**src/rtl/pc_seq.sv**
```systemverilog
// pc_seq: multi-phase program counter sequencer with conditional branch decode,
// a LIFO call/return stack, a sticky halt and sticky stack-error flags.
module pc_seq #(
    parameter int PC_W    = 6,
    parameter int INSTR_W = 49,
    parameter int STAGES  = 3,
    parameter int DEPTH   = 4
) (
    input  logic                      clk,
    input  logic                      rst,
    input  logic                      stall,
    input  logic [INSTR_W-1:0]        literal,
    input  logic                      Zflag,
    output logic [PC_W-1:0]           PC,
    output logic [$clog2(STAGES)-1:0] phase,
    output logic                      retire,
    output logic                      halted,
    output logic [1:0]                stk_err
);

    localparam int PH_W  = $clog2(STAGES);
    localparam int CNT_W = $clog2(DEPTH + 1);
    localparam int IDX_W = $clog2(DEPTH);

    localparam logic [PH_W-1:0]  PH_ZERO  = PH_W'(0);
    localparam logic [PH_W-1:0]  PH_ONE   = PH_W'(1);
    localparam logic [PH_W-1:0]  PH_ZS    = PH_W'(1);
    localparam logic [PH_W-1:0]  PH_LAST  = PH_W'(STAGES - 1);
    localparam logic [CNT_W-1:0] CNT_ZERO = CNT_W'(0);
    localparam logic [CNT_W-1:0] CNT_ONE  = CNT_W'(1);
    localparam logic [CNT_W-1:0] CNT_FULL = CNT_W'(DEPTH);
    localparam logic [PC_W-1:0]  PC_ONE   = PC_W'(1);

    localparam logic [4:0] OP_BZ   = 5'h10;
    localparam logic [4:0] OP_BNZ  = 5'h11;
    localparam logic [4:0] OP_BRA  = 5'h12;
    localparam logic [4:0] OP_CALL = 5'h13;
    localparam logic [4:0] OP_RET  = 5'h14;
    localparam logic [4:0] OP_HALT = 5'h1F;

    logic [PC_W-1:0]  r_pc;
    logic [PH_W-1:0]  r_phase;
    logic             r_zq;
    logic             r_retire;
    logic             r_halted;
    logic [1:0]       r_err;
    logic [CNT_W-1:0] r_cnt;
    logic [PC_W-1:0]  r_stack [DEPTH];

    logic [4:0]       w_opcode;
    logic [PC_W-1:0]  w_target;
    logic [PC_W-1:0]  w_pc_inc;
    logic [PC_W-1:0]  w_top;
    logic [IDX_W-1:0] w_wr_idx;
    logic [IDX_W-1:0] w_rd_idx;
    logic             w_update;
    logic             w_z_eff;
    logic             w_full;
    logic             w_empty;
    logic [PC_W-1:0]  w_pc_nxt;
    logic             w_push;
    logic             w_pop;
    logic             w_halt;
    logic [1:0]       w_err_set;
    logic [PH_W-1:0]  w_phase_nxt;
    logic             w_unused_lit;

    assign w_opcode     = literal[INSTR_W-1:INSTR_W-5];
    assign w_target     = literal[PC_W-1:0];
    assign w_unused_lit = ^literal[INSTR_W-6:PC_W];
    assign w_pc_inc     = r_pc + PC_ONE;

    assign w_update = !stall && !r_halted && (r_phase == PH_LAST);
    // With STAGES==2 the sample and update phases coincide, so use the live flag.
    assign w_z_eff  = (r_phase == PH_ZS) ? Zflag : r_zq;

    assign w_full   = (r_cnt == CNT_FULL);
    assign w_empty  = (r_cnt == CNT_ZERO);
    assign w_wr_idx = r_cnt[IDX_W-1:0];
    assign w_rd_idx = IDX_W'(r_cnt - CNT_ONE);
    assign w_top    = r_stack[w_rd_idx];

    // Instruction decode: next PC, stack action, halt request and error flags.
    always_comb begin
        w_pc_nxt  = w_pc_inc;
        w_push    = 1'b0;
        w_pop     = 1'b0;
        w_halt    = 1'b0;
        w_err_set = 2'b00;
        case (w_opcode)
            OP_BZ: begin
                if (w_z_eff) begin
                    w_pc_nxt = w_target;
                end else begin
                    w_pc_nxt = w_pc_inc;
                end
            end
            OP_BNZ: begin
                if (w_z_eff) begin
                    w_pc_nxt = w_pc_inc;
                end else begin
                    w_pc_nxt = w_target;
                end
            end
            OP_BRA: begin
                w_pc_nxt = w_target;
            end
            OP_CALL: begin
                if (!w_full) begin
                    w_push   = 1'b1;
                    w_pc_nxt = w_target;
                end else begin
                    w_err_set = 2'b01;
                    w_pc_nxt  = w_pc_inc;
                end
            end
            OP_RET: begin
                if (!w_empty) begin
                    w_pop    = 1'b1;
                    w_pc_nxt = w_top;
                end else begin
                    w_err_set = 2'b10;
                    w_pc_nxt  = w_pc_inc;
                end
            end
            OP_HALT: begin
                w_halt   = 1'b1;
                w_pc_nxt = r_pc;
            end
            default: begin
                w_pc_nxt = w_pc_inc;
            end
        endcase
    end

    // Phase sequencing: hold on stall or halt, park at the last phase on HALT.
    always_comb begin
        w_phase_nxt = r_phase;
        if (stall || r_halted) begin
            w_phase_nxt = r_phase;
        end else if (r_phase == PH_LAST) begin
            if (w_halt) begin
                w_phase_nxt = PH_LAST;
            end else begin
                w_phase_nxt = PH_ZERO;
            end
        end else begin
            w_phase_nxt = r_phase + PH_ONE;
        end
    end

    // Architectural state: PC, phase, captured zero flag, status and stack count.
    always_ff @(posedge clk) begin
        if (rst) begin
            r_pc     <= '0;
            r_phase  <= PH_ZERO;
            r_zq     <= 1'b0;
            r_retire <= 1'b0;
            r_halted <= 1'b0;
            r_err    <= 2'b00;
            r_cnt    <= CNT_ZERO;
        end else begin
            r_retire <= w_update;
            r_phase  <= w_phase_nxt;
            if (!stall && !r_halted && (r_phase == PH_ZS)) begin
                r_zq <= Zflag;
            end
            if (w_update) begin
                r_pc     <= w_pc_nxt;
                r_halted <= w_halt;
                r_err    <= r_err | w_err_set;
                if (w_push) begin
                    r_cnt <= r_cnt + CNT_ONE;
                end else if (w_pop) begin
                    r_cnt <= r_cnt - CNT_ONE;
                end
            end
        end
    end

    // Return-stack storage; contents need no reset because the count gates reads.
    always_ff @(posedge clk) begin
        if (!rst && w_update && w_push) begin
            r_stack[w_wr_idx] <= w_pc_inc;
        end
    end

    assign PC      = r_pc;
    assign phase   = r_phase;
    assign retire  = r_retire;
    assign halted  = r_halted;
    assign stk_err = r_err;

endmodule

```
**config.mk**
```make
export PLATFORM = asap7
export DESIGN_NAME = pc_seq
export DESIGN_NICKNAME = d
export VERILOG_FILES = /design/src/rtl/pc_seq.sv
export SDC_FILE = /design/constraint.sdc
export NUM_CORES = 1
export LEC_CHECK = 0
export ABC_AREA = 1
export BUFFER_PORTS_ARGS = -buffer_cell BUFx2_ASAP7_75t_R
export CAP_MARGIN = 25
export CORE_UTILIZATION = 56
export CORNER = WC
export DETAILED_ROUTE_END_ITERATION = 7
export PLACE_DENSITY = 0.82
export SLEW_MARGIN = 20
export SYNTH_ARGS = -nofsm -noshare
export SYNTH_HDL_FRONTEND = slang
export SYNTH_SLANG_ARGS = --single-unit
export TNS_END_PERCENT = 30
```
**constraint.sdc**
```tcl
# times in ps, capacitances in fF
create_clock -name clk -period 950 [get_ports clk]
set_clock_uncertainty 15 [all_clocks]
set_input_delay 95 -clock clk [delete_from_list [all_inputs] [get_ports clk]]
set_output_delay 95 -clock clk [all_outputs]
set_load 1 [all_outputs]
```
==> results of run 1 <==
flip-flops by register name (all words and copies together), names as in the netlist:
name	flops
r_stack	24
PC	6
r_cnt	3
phase	2
stk_err	2
halted	1
r_zq	1
retire	1
worst min-delay path, stage by stage:
cell     delay, ps
BUFx2           24
AOI21x1         17
AOI21x1         13
metal layers:
layer / up-vias / global-route usage
M1: 1073 / -
M2: 1361 / 0.164
M3: 89 / 0.152
M4: 19 / 0.0242
M7: - / 0
M6: 0 / 0
M5: 0 / 0.0203
cell usage after synthesis:
cell and number:
NAND3x2 3, NOR2x2 4, NOR3x1 1, OR3x1 1, AO21x1 7, DFFHQNx1 40
INVx4 1, BUFx12f 1, INVx8 1, BUFx2 9, INVx1 47, BUFx6f 2
NOR2x1 23, OR2x2 1, AND3x1 7, AND2x2 7, OAI21x1 33, BUFx3 3
INVx2 8, NAND2x1 48, AOI21x1 19, XOR2x2 8, NAND2x2 21, NAND3x1 33
OA211x2 1, AO32x1 2, AND3x2 1
through the flow:
stage / worst slack [ps] / util / power (mW)
2_1_floorplan: 512 / - / 0.0481
3_3_place_gp: 419 / 0.616 / 0.0498
3_5_place_dp: 414 / 0.616 / 0.0499
4_1_cts: 407 / 0.625 / 0.0681
5_1_grt: 382 / 0.625 / 0.0697
6_report: 403 / 0.625 / 0.0678
worst max path at each step:
| stage | startpoint | end | slack [ps] | cells past startpoint |
|---|---|---|---|---|
| 4_1_cts | r_cnt[1]$_SDFFE_PP0P_ | r_stack[2][1]$_DFFE_PP_ | 407 | 10 |
| 3_5_place_dp | r_cnt[1]$_SDFFE_PP0P_ | r_stack[2][1]$_DFFE_PP_ | 414 | 10 |
| 5_1_grt | r_cnt[1]$_SDFFE_PP0P_ | r_stack[2][4]$_DFFE_PP_ | 382 | 10 |
| 2_1_floorplan | r_cnt[2]$_SDFFE_PP0P_ | r_stack[2][0]$_DFFE_PP_ | 512 | 10 |
| 6_report | r_cnt[1]$_SDFFE_PP0P_ | r_stack[1][2]$_DFFE_PP_ | 403 | 10 |
| 3_3_place_gp | r_cnt[1]$_SDFFE_PP0P_ | r_stack[2][2]$_DFFE_PP_ | 419 | 10 |
final cells by class:
| class | count | area [sq um] |
|---|---|---|
| Clock buffer | 8 | 0.627 |
| Fill cell | 359 | 27.0 |
| Inverter | 57 | 2.76 |
| Multi-Input combinational cell | 220 | 26.0 |
| Sequential cell | 40 | 11.7 |
| Tap cell | 62 | 1.81 |
| Timing Repair Buffer | 28 | 2.04 |
logic make-up (layout without fill, tap and decap cells):
logic type | count (synthesis) | in the layout | synth area share
AND/OR/NAND/NOR | 150 | 150 | 0.422
buffers and inverters | 72 | 93 | 0.101
AO/OA/AOI/OAI | 62 | 62 | 0.168
flip-flops | 40 | 40 | 0.278
XOR/XNOR | 8 | 8 | 0.0306
power by group:
group	switching (mW)	internal (mW)
logic	0.00482	0.00273
registers	0.000517	0.0395
clock network	0.0124	0.00728
==> run_results.csv, run 1 <==
group,metric,value,unit
die,die_y,10.6,um
placement,hpwl,523,um
worst_hold_path,hold_end,"PC[4]$_SDFFE_PP0P_",
placement,dp.cells,407,
drt,finalWirelength,640,um
synthesis,synth_fp_nets,385,
timing,hold_violations,0,
cells_and_area,final_common_cell,"NAND2x1",
critical_path,r2r-end,"r_stack[1][2]$_DFFE_PP_",
clock_network,clk_pin_slew,56,ps
placement,gp_congestion,0.523,
drt,ant_nets,0,
timing,rsz0062_at_grt,"false",
global_route,grt_pass1_wl,1.07,mm
critical_path,critPathMaxStageDelay,88,ps
status,status,"finished clean",
drt,via_per_inst,6.13,
clock_network,clkSinkCount,40,
die,die_area,113,sq um
clock_network,numCtsBuffers,5,
global_route,grt_max_degree,19,
cells_and_area,nets,405,
power_and_ir_drop,p_per_area,1510,nW/um^2
critical_path,crit_family,"simple AND/OR/NAND/NOR gates",
synthesis,synth_top_area_cell,"DFFHQNx1",
timing,final_max_slew_viol_count,0,
clock_network,holdBufCountCts,0,
synthesis,synth_warnings,1,
timing,timing.final.crit_share,0.576,
clock_network,htreeDepth,2,
cells_and_area,diodes,0,
clock_network,cts_root_buffer,"BUFx2",
critical_path,rr_worst_depth,10,
die,initial_core_util,0.583,
flow_run,maxCapViolCount,0,
critical_path,timing.rr.start,"r_cnt[1]$_SDFFE_PP0P_",
critical_path,worstPathCellList,"BUFx2 > AND3x2 > INVx2 > NAND2x2 > INVx2 > NAND2x2 > INVx8 > NAND2x2 > NAND2x1 > NAND2x2",
synthesis,ys_types,27,
die,die_w,10.6,um
synthesis,ys_seq_elements,40,
cells_and_area,area_growth,7.17,%
synthesis,ys_seq_area_frac,0.278,
die,ios,65,
critical_path,cp_max_fo,18,
placement,port_buffers,26,
global_route,overflow,0,
cells_and_area,final_area,44.9,sq um
worst_hold_path,hold_path.class,"in2reg",
critical_path,crit_buf_inv,4,
drt,wirelength_m2,253,um
synthesis,syn-cell-area,41.9,sq um
worst_hold_path,hp-start,"literal[4]",
power_and_ir_drop,p_leak,534,nW
critical_path,path_common_cell,"NAND2x2",
critical_path,crit_path_start_kind,"flip-flop",
drt,drt-initial-drc-count,11,
clock_network,clock_latency,80,ps
drt,vias,2542,
die,core_area,71.9,sq um
timing,period_needed,547,ps
clock_network,cts-resized-gates,0,
drt,drc_errors,0,
critical_path,arrival,590,ps
drt,wire_per_inst,1.54,um
cells_and_area,mostFrequentLayoutCells,"NAND2x1 (48), INVx1 (47), DFFHQNx1 (40), BUFx2 (35)",
worst_hold_path,holdPathStages,3,
clock_network,postCtsSetupRepairBufs,0,
critical_path,endpoint_kind,"flip-flop",
timing,finalSetupViolCount,0,
die,num_rows,31,
clock_network,clockBufferDepth,2,
timing,tns,0,ps
synthesis,synth_cells,332,
critical_path,required,993,ps
synthesis,synth_area_leaders,"DFFHQNx1 (28%), NAND3x1 (13%), NAND2x1 (10%)",
global_route,grt_pass1_vias,2478,
timing,max_freq,1.83,GHz
synthesis,syn_area_per_cell,0.126,sq um
clock_network,cts_tree,"done",
cells_and_area,drive_gt1_frac,0.261,
global_route,gr-usage-all-layers,0.0743,
power_and_ir_drop,vdd_drop_max,0.503,mV
critical_path,r2r_slack,403,ps
timing,slew_headroom,0.327,
synthesis,yosys.area.top_type_share,0.278,
timing,tightest_slew,215,ps
drt,highest_layer,"M5",
drt,first_pass_iters,3,
critical_path,path_class,"reg2reg",
drt,wl_m4,44,um
timing,timing.hold.ws,25.1,ps
critical_path,crit_slowest_cell,"BUFx2",
placement,place_area,44.3,sq um
cells_and_area,instances_no_fill,415,
drt,route.m3.wl,323,um
No activity file was read; power rests on OpenSTA's default activity.
==> inputs of run 2 (changes only) <==
--- a/config.mk
+++ b/config.mk
@@ -8,10 +8,10 @@
 export ABC_AREA = 1
 export BUFFER_PORTS_ARGS = -buffer_cell BUFx2_ASAP7_75t_R
 export CAP_MARGIN = 25
-export CORE_UTILIZATION = 56
+export CORE_UTILIZATION = 51
 export CORNER = WC
 export DETAILED_ROUTE_END_ITERATION = 7
-export PLACE_DENSITY = 0.82
+export PLACE_DENSITY = 0.79
 export SLEW_MARGIN = 20
 export SYNTH_ARGS = -nofsm -noshare
 export SYNTH_HDL_FRONTEND = slang
==> constraint.sdc (replaced) <==
# times in ps, capacitances in fF
create_clock -name clk -period 500 [get_ports clk]
set_clock_uncertainty 15 [all_clocks]
set_input_delay 50 -clock clk [delete_from_list [all_inputs] [get_ports clk]]
set_output_delay 50 -clock clk [all_outputs]
set_load 1 [all_outputs]
==> run_results.csv, run 2 (synthesis results as in run 1) <==
group,metric,value,unit
clock_network,cts_root_buffer,"BUFx2",
drt,vias,2667,
cells_and_area,largest-register,"r_stack",
status,status,"finished clean",
timing,finalSetupViolCount,0,
drt,wirelength_m2,263,um
die,die_y,11.1,um
clock_network,postCtsSetupRepairBufs,0,
die,die_w,11.1,um
cells_and_area,nets,425,
drt,drt-initial-drc-count,35,
timing,timing.hold.ws,4.50,ps
drt,wire_per_inst,1.50,um
clock_network,holdBufCountCts,10,
power_and_ir_drop,vdd_drop_max,1.81,mV
critical_path,endpoint_kind,"flip-flop",
global_route,grt_pass1_vias,2596,
timing,rsz0062_at_grt,"false",
worst_hold_path,hold_path.class,"in2reg",
critical_path,path_class,"reg2reg",
critical_path,crit_path_start_kind,"flip-flop",
critical_path,r2r-end,"r_stack[2][0]$_DFFE_PP_",
global_route,grt_pass1_wl,1.14,mm
power_and_ir_drop,p_per_area,3190,nW/um^2
global_route,grt_max_degree,19,
drt,wl_m4,40,um
flow_run,maxCapViolCount,0,
drt,route.m3.wl,340,um
timing,setup_ws,23.8,ps
cells_and_area,final_common_cell,"BUFx2",
timing,tns,0,ps
critical_path,rr_worst_depth,10,
clock_network,clock_latency,83,ps
drt,drc_errors,0,
placement,dp.cells,418,
placement,port_buffers,26,
cells_and_area,area_growth,12.1,%
critical_path,required,546,ps
timing,timing.final.crit_share,0.952,
global_route,overflow,0,
critical_path,cp_max_fo,18,
die,num_rows,33,
timing,final_max_slew_viol_count,0,
drt,ant_nets,0,
timing,max_freq,2.10,GHz
critical_path,arrival,522,ps
die,die_area,122,sq um
cells_and_area,drive_gt1_frac,0.300,
worst_hold_path,hp-start,"literal[5]",
worst_hold_path,holdPathStages,4,
clock_network,htreeDepth,2,
clock_network,clkSinkCount,40,
cells_and_area,largest_reg_flops,24,
cells_and_area,instances_no_fill,439,
critical_path,r2r_slack,24,ps
die,ios,65,
worst_hold_path,hold_end,"PC[5]$_SDFFE_PP0P_",
clock_network,clockBufferDepth,2,
placement,pre_cts_ws,39.6,ps
timing,hold_violations,0,
clock_network,numCtsBuffers,5,
timing,slew_headroom,0.413,
drt,via_per_inst,6.08,
clock_network,clk_pin_slew,62,ps
cells_and_area,mostFrequentLayoutCells,"BUFx2 (51), NAND2x1 (48), INVx1 (47), DFFHQNx1 (40)",
placement,hpwl,524,um
drt,first_pass_iters,4,
die,core_area,80.4,sq um
drt,finalWirelength,658,um
placement,gp_congestion,0.516,
timing,tightest_slew,188,ps
cells_and_area,num-fill-cells,412,
die,initial_core_util,0.521,
clock_network,cts-resized-gates,0,
clock_network,cts_tree,"done",
power_and_ir_drop,p_leak,573,nW
cells_and_area,post-route-util,0.584,
global_route,gr-usage-all-layers,0.0701,
critical_path,timing.rr.start,"r_cnt[2]$_SDFFE_PP0P_",
timing,period_needed,476,ps
cells_and_area,diodes,0,
==> run 2: changes by cell type in the layout (fill, tap and decap cells not counted) <==
cell / before / now
BUFx3: 0 / 2
BUFx10: 0 / 1
INVx3: 0 / 1
BUFx2: 35 / 51
BUFx24: 0 / 1
BUFx4f: 1 / 0
==> run 2: critical path: stages (launching register included) <==
cell and delay (ps):
DFFHQNx1 100, INVx2 26, AND3x2 54, INVx2 21, NAND2x2 32, INVx2 20
NAND2x2 38, INVx8 41, NAND2x2 47, NAND2x1 34, NAND2x2 19
==> run 2: per-stage QoR <==
step           area, sq um  total power [mW]
2_1_floorplan         41.9            0.0909
3_3_place_gp          44.9            0.0942
3_5_place_dp          44.9            0.0943
4_1_cts               46.7             0.150
5_1_grt               46.9             0.153
6_report              46.9             0.150
==> run 2: area by class of cell <==
class                      count  area, sq um  share of cell area
clock inverter                 1       0.0729             0.00155
multi-input combinational    220         26.0               0.554
timing repair buffer          48         3.53              0.0752
sequential                    40         11.7               0.248
tap                           66         1.92              0.0410
inverter                      57         2.76              0.0587
clock buffer                   7         1.01              0.0214
==> run 2: metal layers <==
| metal | vias to the layer above | share of wire | GRT usage |
|---|---|---|---|
| M5 | 0 | 0.020 | 0.0150 |
| M4 | 17 | 0.061 | 0.0223 |
| M6 | 0 | 0 | 0 |
| M1 | 1113 | - | - |
| M3 | 95 | 0.52 | 0.152 |
| M7 | - | 0 | 0 |
| M2 | 1442 | 0.40 | 0.149 |
==> run 2: worst max-delay path by stage <==
stage,startpoint,end,depth (start not counted),slack [ps]
6_report,r_cnt[2]$_SDFFE_PP0P_,r_stack[2][0]$_DFFE_PP_,10,24
5_1_grt,r_cnt[0]$_SDFFE_PP0P_,r_stack[2][0]$_DFFE_PP_,6,5
4_1_cts,r_cnt[2]$_SDFFE_PP0P_,r_stack[2][0]$_DFFE_PP_,10,26
3_5_place_dp,r_cnt[2]$_SDFFE_PP0P_,r_stack[2][4]$_DFFE_PP_,10,40
3_3_place_gp,r_cnt[2]$_SDFFE_PP0P_,r_stack[2][4]$_DFFE_PP_,10,37
2_1_floorplan,r_cnt[2]$_SDFFE_PP0P_,r_stack[2][0]$_DFFE_PP_,10,62
==> run 2: power by group <==
part / leakage, nW / internal [mW] / switching (mW)
Combinational: 451 / 0.00623 / 0.00963
Sequential: 102 / 0.0752 / 0.000854
Clock: 19.9 / 0.0310 / 0.0265
Total: 573 / 0.112 / 0.0370
==> inputs of run 3 (changes only) <==
==> constraint.sdc (replaced) <==
# times in ps, capacitances in fF
create_clock -name clk -period 500 [get_ports clk]
set_clock_uncertainty 15 [all_clocks]
set_input_delay 25 -clock clk [delete_from_list [all_inputs] [get_ports clk]]
set_output_delay 25 -clock clk [all_outputs]
set_load 1 [all_outputs]
==> run_results.csv, run 3 (synthesis results as in run 1) <==
group,metric,value,unit
timing,finalSetupViolCount,0,
cells_and_area,largest_reg_flops,24,
status,status,"finished clean",
placement,gp_congestion,0.516,
cells_and_area,drive_gt1_frac,0.315,
critical_path,required,546,ps
drt,ant_nets,0,
timing,max_freq,2.10,GHz
power_and_ir_drop,vdd_drop_max,1.81,mV
timing,period_needed,475,ps
critical_path,crit_path_start_kind,"flip-flop",
placement,port_buffers,26,
timing,hold_violations,0,
clock_network,holdBufCountCts,15,
critical_path,arrival,521,ps
clock_network,cts_tree,"done",
cells_and_area,post-route-util,0.592,
drt,drc_errors,0,
drt,vias,2675,
critical_path,r2r_slack,25,ps
drt,wire_per_inst,1.51,um
die,ios,65,
critical_path,r2r-end,"r_stack[2][0]$_DFFE_PP_",
critical_path,cp_max_fo,18,
global_route,gr-usage-all-layers,0.0711,
cells_and_area,final_area,47.5,sq um
clock_network,numCtsBuffers,5,
timing,rsz0062_at_grt,"false",
global_route,overflow,0,
critical_path,path_class,"reg2reg",
timing,final_max_slew_viol_count,0,
worst_hold_path,hold_path.class,"in2reg",
global_route,grt_pass1_wl,1.15,mm
cells_and_area,nets,433,
clock_network,clock_latency,82,ps
clock_network,clk_pin_slew,62,ps
clock_network,postCtsSetupRepairBufs,0,
cells_and_area,area_growth,13.5,%
global_route,grt_max_degree,19,
placement,place_area,44.9,sq um
timing,tns,0,ps
flow_run,maxCapViolCount,0,
critical_path,crit_slowest_cell,"DFFHQNx1",
cells_and_area,largest-register,"r_stack",
critical_path,worstPathCellList,"INVx2 > AND3x2 > INVx2 > NAND2x2 > INVx2 > NAND2x2 > INVx8 > NAND2x2 > NAND2x1 > NAND2x2",
clock_network,htreeDepth,2,
cells_and_area,mostFrequentLayoutCells,"BUFx2 (59), NAND2x1 (48), INVx1 (47), DFFHQNx1 (40)",
power_and_ir_drop,p_leak,580,nW
cells_and_area,final_common_cell,"BUFx2",
drt,via_per_inst,5.98,
die,initial_core_util,0.521,
power_and_ir_drop,p_per_area,3170,nW/um^2
placement,hpwl,524,um
drt,finalWirelength,675,um
drt,first_pass_iters,4,
critical_path,rr_worst_depth,10,
critical_path,path_common_cell,"NAND2x2",
clock_network,cts-resized-gates,0,
critical_path,crit_path_start,"r_cnt[2]$_SDFFE_PP0P_",
timing,slew_headroom,0.408,
die,num_rows,33,
drt,drt-initial-drc-count,36,
clock_network,cts_root_buffer,"BUFx2",
critical_path,endpoint_kind,"flip-flop",
global_route,grt_pass1_vias,2616,
critical_path,critPathMaxStageDelay,100,ps
cells_and_area,diodes,0,
critical_path,crit_end,"r_stack[2][0]$_DFFE_PP_",
critical_path,timing.rr.start,"r_cnt[2]$_SDFFE_PP0P_",
clock_network,clockBufferDepth,2,
die,die_y,11.1,um
die,die_area,122,sq um
clock_network,clkSinkCount,40,
die,die_w,11.1,um
die,core_area,80.4,sq um
timing,timing.final.crit_share,0.950,
timing,tightest_slew,189,ps
run 3: cell types whose count changed in the layout (fill, tap and decap cells not counted):
cell	before	now
BUFx2	51	59
run 3: metrics by stage:
stage	power, mW	hold WS [ps]	instances	worst slack (ps)
2_1_floorplan	0.0909	22.2	332	62.3
3_3_place_gp	0.0942	50.0	418	37.2
3_5_place_dp	0.0943	50.6	418	39.6
4_1_cts	0.150	0.322	441	25.9
5_1_grt	0.154	1.61	447	4.72
6_report	0.151	1.36	447	24.8
run 3: layer usage:
layer / global-route usage / up-vias / wire (um) / share of wire
M3: 0.153 / 92 / 351 / 0.52
M1: - / 1129 / - / -
M2: 0.152 / 1435 / 265 / 0.39
M6: 0 / 0 / 0 / 0
M5: 0.0150 / 0 / 14 / 0.021
M7: 0 / - / 0 / 0
M4: 0.0230 / 19 / 44 / 0.065
run 3: critical path: cells and delay by family (launching register included):
| kind | cells | cell delay, ps |
|---|---|---|
| AND/OR/NAND/NOR | 6 | 225 |
| buffers and inverters | 4 | 108 |
| flip-flops | 1 | 100 |
run 3: how the worst min path moves through the flow:
stage,start,to,cells past startpoint
6_report,rst,r_cnt[1]$_SDFFE_PP0P_,4
5_1_grt,rst,r_cnt[1]$_SDFFE_PP0P_,4
4_1_cts,stall,phase[1]$_SDFFE_PP0N_,5
3_5_place_dp,literal[1],PC[1]$_SDFFE_PP0P_,3
3_3_place_gp,literal[5],PC[5]$_SDFFE_PP0P_,3
2_1_floorplan,literal[0],PC[0]$_SDFFE_PP0P_,2
run 3: area by class of cell:
| class | instances | area, sq um |
|---|---|---|
| sequential | 40 | 11.7 |
| clock buffer | 7 | 1.01 |
| multi-input combinational | 220 | 26.0 |
| fill | 403 | 32.8 |
| inverter | 57 | 2.76 |
| tap | 66 | 1.92 |
| timing repair buffer | 56 | 4.11 |
| clock inverter | 1 | 0.0729 |
run 3: report_power, final:
| part | internal [mW] | switching (mW) | leakage [nW] | total [mW] |
|---|---|---|---|---|
| clock | 0.0310 | 0.0264 | 19.9 | 0.0574 |
| sequential | 0.0752 | 0.000859 | 102 | 0.0761 |
| combinational | 0.00684 | 0.00991 | 459 | 0.0172 |
